**src/rtl/mem_debug_dumper.sv**
```systemverilog
// Walks the data memory through its debug port and streams every word, LSB first, to the UART TX.
// Optional trailing XOR checksum byte when DUMP_CHECKSUM_EN is defined.
module mem_debug_dumper #(
    parameter int NB_DEPTH = 8,
    parameter int NB_DATA  = 32,
    parameter int NB_BYTE  = 8
) (
    input  logic                  i_clk,
    input  logic                  i_rst,
    input  logic                  i_start,
    output logic [NB_DEPTH-3:0]   o_addr_debug,
    output logic                  o_debug_enb,
    input  logic [NB_DATA-1:0]    i_data_debug,
    output logic [NB_BYTE-1:0]    o_tx_data,
    output logic                  o_tx_start,
    input  logic                  i_tx_done,
    output logic                  o_busy,
    output logic                  o_done
);

    localparam int NB_WADDR = NB_DEPTH - 2;
    localparam logic [NB_WADDR-1:0] LAST_WORD = '1;

    localparam logic [2:0] IDLE    = 3'd0;
    localparam logic [2:0] REQ     = 3'd1;
    localparam logic [2:0] CAPT    = 3'd2;
    localparam logic [2:0] SEND    = 3'd3;
    localparam logic [2:0] WAIT_TX = 3'd4;
    localparam logic [2:0] DONE    = 3'd5;
`ifdef DUMP_CHECKSUM_EN
    localparam logic [2:0] CKSUM      = 3'd6;
    localparam logic [2:0] CKSUM_WAIT = 3'd7;
`endif

    logic [2:0]          state;
    logic [2:0]          next_state;
    logic [NB_WADDR-1:0] word_cnt;
    logic [1:0]          byte_idx;
    logic [NB_DATA-1:0]  word_reg;
    logic [NB_BYTE-1:0]  cur_byte;

    assign cur_byte = word_reg[byte_idx*NB_BYTE +: NB_BYTE];

    always_comb begin
        next_state = state;
        case (state)
            IDLE:    if (i_start) next_state = REQ;
            REQ:     next_state = CAPT;
            CAPT:    next_state = SEND;
            SEND:    next_state = WAIT_TX;
            WAIT_TX: begin
                if (i_tx_done) begin
                    if (byte_idx != 2'd3) begin
                        next_state = SEND;
                    end else if (word_cnt != LAST_WORD) begin
                        next_state = REQ;
                    end else begin
`ifdef DUMP_CHECKSUM_EN
                        next_state = CKSUM;
`else
                        next_state = DONE;
`endif
                    end
                end
            end
`ifdef DUMP_CHECKSUM_EN
            CKSUM:      next_state = CKSUM_WAIT;
            CKSUM_WAIT: if (i_tx_done) next_state = DONE;
`endif
            DONE:    next_state = IDLE;
            default: next_state = IDLE;
        endcase
    end

    // The counter stops at the last word; the DONE path never increments it.
    always_ff @(posedge i_clk) begin
        if (i_rst) begin
            state    <= IDLE;
            word_cnt <= '0;
            byte_idx <= '0;
            word_reg <= '0;
        end else begin
            state <= next_state;
            case (state)
                IDLE: if (i_start) word_cnt <= '0;
                CAPT: begin
                    word_reg <= i_data_debug;
                    byte_idx <= '0;
                end
                WAIT_TX: begin
                    if (i_tx_done) begin
                        if (byte_idx != 2'd3) begin
                            byte_idx <= byte_idx + 2'd1;
                        end else if (word_cnt != LAST_WORD) begin
                            word_cnt <= word_cnt + 1'b1;
                        end
                    end
                end
                default: ;
            endcase
        end
    end

`ifdef DUMP_CHECKSUM_EN
    logic [NB_BYTE-1:0] checksum;

    // Every data byte is folded in on the cycle it is strobed out.
    always_ff @(posedge i_clk) begin
        if (i_rst) begin
            checksum <= '0;
        end else if (state == IDLE && i_start) begin
            checksum <= '0;
        end else if (state == SEND) begin
            checksum <= checksum ^ cur_byte;
        end
    end

    assign o_tx_data  = (state == CKSUM || state == CKSUM_WAIT) ? checksum : cur_byte;
    assign o_tx_start = (state == SEND) || (state == CKSUM);
`else
    assign o_tx_data  = cur_byte;
    assign o_tx_start = (state == SEND);
`endif

    assign o_addr_debug = word_cnt;
    assign o_debug_enb  = !(state == REQ || state == CAPT);
    assign o_busy       = (state != IDLE);
    assign o_done       = (state == DONE);

endmodule

```
**config.mk**
```make
export PLATFORM = ihp-sg13g2
export DESIGN_NAME = mem_debug_dumper
export DESIGN_NICKNAME = d
export VERILOG_FILES = /design/src/rtl/mem_debug_dumper.sv
export SDC_FILE = /design/constraint.sdc
export NUM_CORES = 1
export LEC_CHECK = 0
export BUFFER_PORTS_ARGS = -buffer_cell sg13g2_buf_1
export CAP_MARGIN = 20
export CORE_MARGIN = 17
export CORE_UTILIZATION = 55
export DETAILED_ROUTE_END_ITERATION = 10
export GPL_ROUTABILITY_DRIVEN = 0
export HOLD_SLACK_MARGIN = 0.02
export PLACE_DENSITY = 0.81
export SLEW_MARGIN = 20
export SYNTH_ARGS = -nofsm -noshare
export SYNTH_HDL_FRONTEND = slang
export SYNTH_SLANG_ARGS = --single-unit
```
**constraint.sdc**
```tcl
create_clock -name i_clk -period 0.95 [get_ports i_clk]
set_input_delay 0.1425 -clock i_clk [delete_from_list [all_inputs] [get_ports i_clk]]
set_output_delay 0.1425 -clock i_clk [all_outputs]
set_load 0.05 [all_outputs]
```
### Word-level counts from Yosys, hierarchy flattened

Index checks and enable logic that the tools add are counted.

* reduce and logical (&&, ||, !) cells: 9
* muxes and demuxes: 13
* shift operators: 1
* equality and inequality tests: 12
* add/sub/neg operators: 2

Operator list (number)
* indexed part select 32 x 6 -> 8 bit: 1
* two-way mux 6 bit: 4
* one-hot mux 3 bit (5 select lines): 1
* two-way mux 3 bit: 4
* inequality test 2 bit, second input constant: 6
* one-hot mux 6 bit (2 select lines): 1
* adder 6 x 1 -> 6 bit, second input constant: 1
* equality test 3 x 2 -> 1 bit, second input constant: 2
* equality test 3 bit, second input constant: 2
* inequality test 6 bit, second input constant: 1
* AND reduction 5 bit: 1
* two-way mux 2 bit: 2
* one-hot mux 2 bit (2 select lines): 1
* nonzero test 2 bit: 2
* equality test 3 x 1 -> 1 bit, second input constant: 1
* logical NOT 3 bit: 1
* AND reduction 3 bit: 1
* nonzero test 3 bit: 1
* adder 2 x 1 -> 2 bit, second input constant: 1
* AND reduction 2 bit: 1
* logical NOT 1 bit: 1
* logical OR 1 bit: 1

* logic and storage cells: 41
* flip-flop bits (word level): 43
* output and inout bits: 18
* input bits: 36

### Depth between registers and ports, before layout

* depth after elaboration: 5
* depth in mapped cells: 7
* mapped depth without buffers: 4

### Least setup slack after synthesis

OpenSTA, ideal clock, no wires.

* kind: reg-to-reg
* from: register word_cnt[3] (netlist: o_addr_debug[3])
* to: register word_cnt[5] (netlist: o_addr_debug[5])
* setup time: 0.138 ns
* required time: 0.812 ns
* data arrival time: 0.868 ns
* stages on the path, launching flop included: 5
* buffers on the path: 0
* path slack: -0.057 ns
* period minus slack after synthesis: 1.007 ns
* path through: dfrbpq_1 -> nand4_1 -> nor2_1 -> nand4_1 -> a221oi_1

* word-level cells in the longest chain between the ends: 5
* elaborated cells on any way between the ends: 8
* those cells by class: add/sub (1); eq/ne (2); mux (4); reduce/logical (1)

RTL lines
* from (decl): RTL line 37 `logic [NB_WADDR-1:0] word_cnt;`
* from (signal assigned): RTL line 95 `word_cnt <= word_cnt + 1'b1;`
* adder 6 x 1 -> 6 bit: RTL line 95
* two-way mux 6 bit: RTL line 94 `end else if (word_cnt != LAST_WORD) begin`
* two-way mux 6 bit: RTL line 92 `if (byte_idx != 2'd3) begin`
* two-way mux 6 bit: RTL line 91 `if (i_tx_done) begin`
* one-hot mux 6 bit (2 select lines): RTL line 84 `case (state)`

Parallel ways exist; a longest one is shown, timed or not. The select of a mux whose other input is x is not followed.
A chain may end at the register's enable or synchronous reset.

### Worst setup path in the final report

* from: register byte_idx[0]
* to: output o_tx_data[3]

* word-level cells in the longest chain between the ends: 1

RTL lines
* from (decl): RTL line 38 `logic [1:0] byte_idx;`
* from (signal assigned): RTL line 93 `byte_idx <= byte_idx + 2'd1;`
* indexed part select 32 x 6 -> 8 bit: RTL line 42 `assign cur_byte = word_reg[byte_idx*NB_BYTE +: NB_BYTE];`
* to (decl): RTL line 14 `output logic [NB_BYTE-1:0] o_tx_data,`

Every way passes these cells.

==> results.sh <==
export IMPL_outcome="finished with violations"
export IMPL_failed_checks="negative setup slack"
export IMPL_timing_clock_skew_ns=0.005366
export IMPL_die_width_um=124.4
export IMPL_post_dp_cell_area_um2=5356
export IMPL_die_area_um2=15470
export IMPL_io_buffer_count=53
export IMPL_timing_final_hold_violations=0
export IMPL_synth_warnings=1
export IMPL_final_common_cell="sg13g2_buf_1"
export IMPL_slew_headroom_pct=89.45
export IMPL_yosysSeqAreaShare_pct=46.91
export IMPL_final_max_slew_viol_count=0
export IMPL_critPathMostFrequentCell="sg13g2_buf_8"
export IMPL_hpwlAfterDp_mm=6.569
export IMPL_critical_path_slowest_cell="sg13g2_mux4_1"
export IMPL_vdd_drop_max_mv=5.702
export IMPL_post_synth_xor_area_fraction_pct=0.3232
export IMPL_mostFrequentLayoutCells="sg13g2_buf_1, sg13g2_nand2_2, sg13g2_tiehi"
export IMPL_worstPathRequired_ns=0.81
export IMPL_diodes=0
export IMPL_worst_endpoint_arrival_ns=0.93
export IMPL_crit_chain="buf_8, mux4_1, buf_8"
export IMPL_critical_path_top_delay_family="multiplexers"
export IMPL_static_leakage_power_nw=154.8
export IMPL_postLayoutSetupSlackWorst_ns=-0.1263
export IMPL_final_net_count=430
export IMPL_ctsLongestPathBuffers=2
export IMPL_drcViolationCount=0
export IMPL_timing_hold_worst_class="input pin to flip-flop"
export IMPL_final_util_pct=80.66
export IMPL_grt_overflow=0
export IMPL_post_synth_inst_count=244
export IMPL_route_antenna_remaining_nets=0
export IMPL_syn_area_per_cell_um2=18.40
export IMPL_clkSinkCount=43
export IMPL_grt_pass1_wl_mm=13.43
export IMPL_htree_num_levels=3
export IMPL_tightestPinTransition_ns=0.2645
export IMPL_worstSkewPairLatency_ns=0.23
export IMPL_yosys_mux_area_fraction_pct=7.232
export IMPL_i_o_pin_total=54
export IMPL_dieHeight_um=124.4
export IMPL_metal3_usage_pct=11.40
export IMPL_number_of_global_route_vias_before_repair=2127
export IMPL_critPathMaxFanout=6
export IMPL_wl_per_cell_um=26.53
export IMPL_number_of_antenna_violations_at_the_first_check_in_global_routing=0
export IMPL_route_detailed_vias_per_inst=5.738
export IMPL_fp_row_count=23
export IMPL_post_place_ws_ns=0.004410
export IMPL_final_cell_count_no_fill=397
export IMPL_global_route_peak_usage_layer="Metal2"
export IMPL_final_layout_size_suffix_gt1_share_pct=41.31
export IMPL_drtIter0Drc=127
export IMPL_clkSlewWorstSetupHoldPaths_ns=0.05
export IMPL_fin_area_um2=6294
export IMPL_unrepaired_setup_endpoints_after_global_routing="yes"
export IMPL_period_minus_slack_ns=1.076
export IMPL_detail_route_wirelength_mm=10.53
export IMPL_finalSetupViolations=50
export IMPL_flop_and_latch_count_out_of_synthesis=43
export IMPL_grt_metal4_usage_pct=0.2158
export IMPL_grt_total_usage_pct=7.884
export IMPL_worst_path_largest_cell_delay_ns=0.25
export IMPL_nFillCells=279
export IMPL_drv_fanout=0
export IMPL_grt_start_max_net_pins=9
export IMPL_initial_core_util_pct=57.54
export IMPL_core_area_um2=7804
export IMPL_layout_area_overhead_vs_synth_pct=40.16
export IMPL_cts_hold_buf=0
export IMPL_fmax_mhz=929.1
export IMPL_max_cap_violations=0
export IMPL_p_per_area_nw_per_um2=632.6
export IMPL_place_detailed_instances=353
export IMPL_gr_usage_metal2_pct=21.24
export IMPL_critPathLaunchType="flip-flop"
export IMPL_simple_gate_portion_of_the_synthesized_area_pct=23.43
export IMPL_cts_buffers=9
export IMPL_tritoncts_clock_tree="built"
export IMPL_synthDistinctLibCells=32
export IMPL_synth_compound_gate_area_share_pct=14.18
export IMPL_num_vias=2278
export IMPL_timing_critical_path_to_type="output pin"
export IMPL_crit_buf_inv=2
export IMPL_final_period_utilization_pct=113.3
export IMPL_n_tap_cell=0
export IMPL_main_combinational_cell_family_by_area_after_synthesis="simple AND/OR/NAND/NOR gates"
export IMPL_largest_reg_flops=32
export IMPL_critical_path_class="flip-flop to output pin"
export IMPL_clk_root_buffer_cell="sg13g2_buf_4"
export IMPL_synth_area_um2=4491
export IMPL_detailedRoute_firstPassIterationCount=4
-- cell usage after synthesis, drive strengths merged --
master / instances / share of area, %
xor2: 1 / 0.32
nor2: 8 / 1.5
a22oi: 1 / 0.24
tiehi: 1 / 0.16
inv: 11 / 1.3
dfrbpq: 43 / 47
nor4: 1 / 0.48
nand4: 7 / 1.7
nand2b: 3 / 0.85
o21ai: 9 / 1.8
a221oi: 2 / 0.65
nor2b: 2 / 0.48
mux4: 8 / 6.8
and3: 3 / 0.85
nor3: 6 / 1.4
mux2: 1 / 0.44
nand3: 7 / 1.4
nand2: 70 / 14
buf: 16 / 6.4
a21o: 1 / 0.28
and2: 5 / 1.0
a21oi: 38 / 11
-- where the power goes --
group | internal [mW] | switching [mW]
registers | 2.54 | 0.0389
logic | 0.300 | 0.320
clock network | 0.364 | 0.421
total | 3.20 | 0.780
-- worst min-delay path: cells and delay by family --
family / cells / cell delay (ns)
AO/OA/AOI/OAI: 1 / 0.04
buffers and inverters: 1 / 0.06
AND/OR/NAND/NOR: 1 / 0.03
-- cells by family after synthesis --
| group | Yosys count |
|---|---|
| simple gates | 112 |
| compound gates | 51 |
| flops | 43 |
| buf+inv | 27 |
| mux | 9 |
| xor+xnor | 1 |
| other cells | 1 |
-- metrics by stage --
step           hold slack [ns]  setup TNS [ns]  total power, mW
6_report               0.07529          -2.981            3.982
3_5_place_dp            0.3033               0            3.025
4_1_cts                0.06632         -0.8714            3.823
3_3_place_gp            0.2936               0            3.013
5_1_grt                0.05188          -5.301            4.110
2_1_floorplan           0.2254               0            2.906
-- worst paths after layout --
check,startpoint,end,slack [ns],depth (start not counted)
worst max-delay path,byte_idx[0],o_tx_data[3],-0.13,3
worst min-delay path,i_data_debug[13],word_reg[13],0.08,3
worst max register to register,state[2],word_reg[23],-0.10,7
worst min register to register,word_reg[8],word_reg[8],0.31,2
-- routing by layer --
layer / routed length, um / vias to the layer above
Metal2: 5917 / 1049
Metal5: 24 / -
Metal4: 498 / 2
Metal1: - / 1132
Metal3: 4090 / 95
-- area by class of cell --
type	count	area (um^2)	share of cell area, %
clock buffer	9	130.6	2.076
sequential	43	2125	33.76
inverter	11	61.69	0.9801
tie	43	312.1	4.958
timing repair buffer	113	1497	23.78
clock inverter	5	27.22	0.4324
multi-input combinational	173	2141	34.02
-- repair_timing --
| item | CTS | global route |
|---|---|---|
| resized for setup | 24 | 65 |
| setup buffers | 12 | 19 |
| pin swaps | 5 | 38 |
| setup endpoints to repair | 13 | 49 |
| gates cloned | 0 | 0 |
Power figures use the tool's default switching activity.
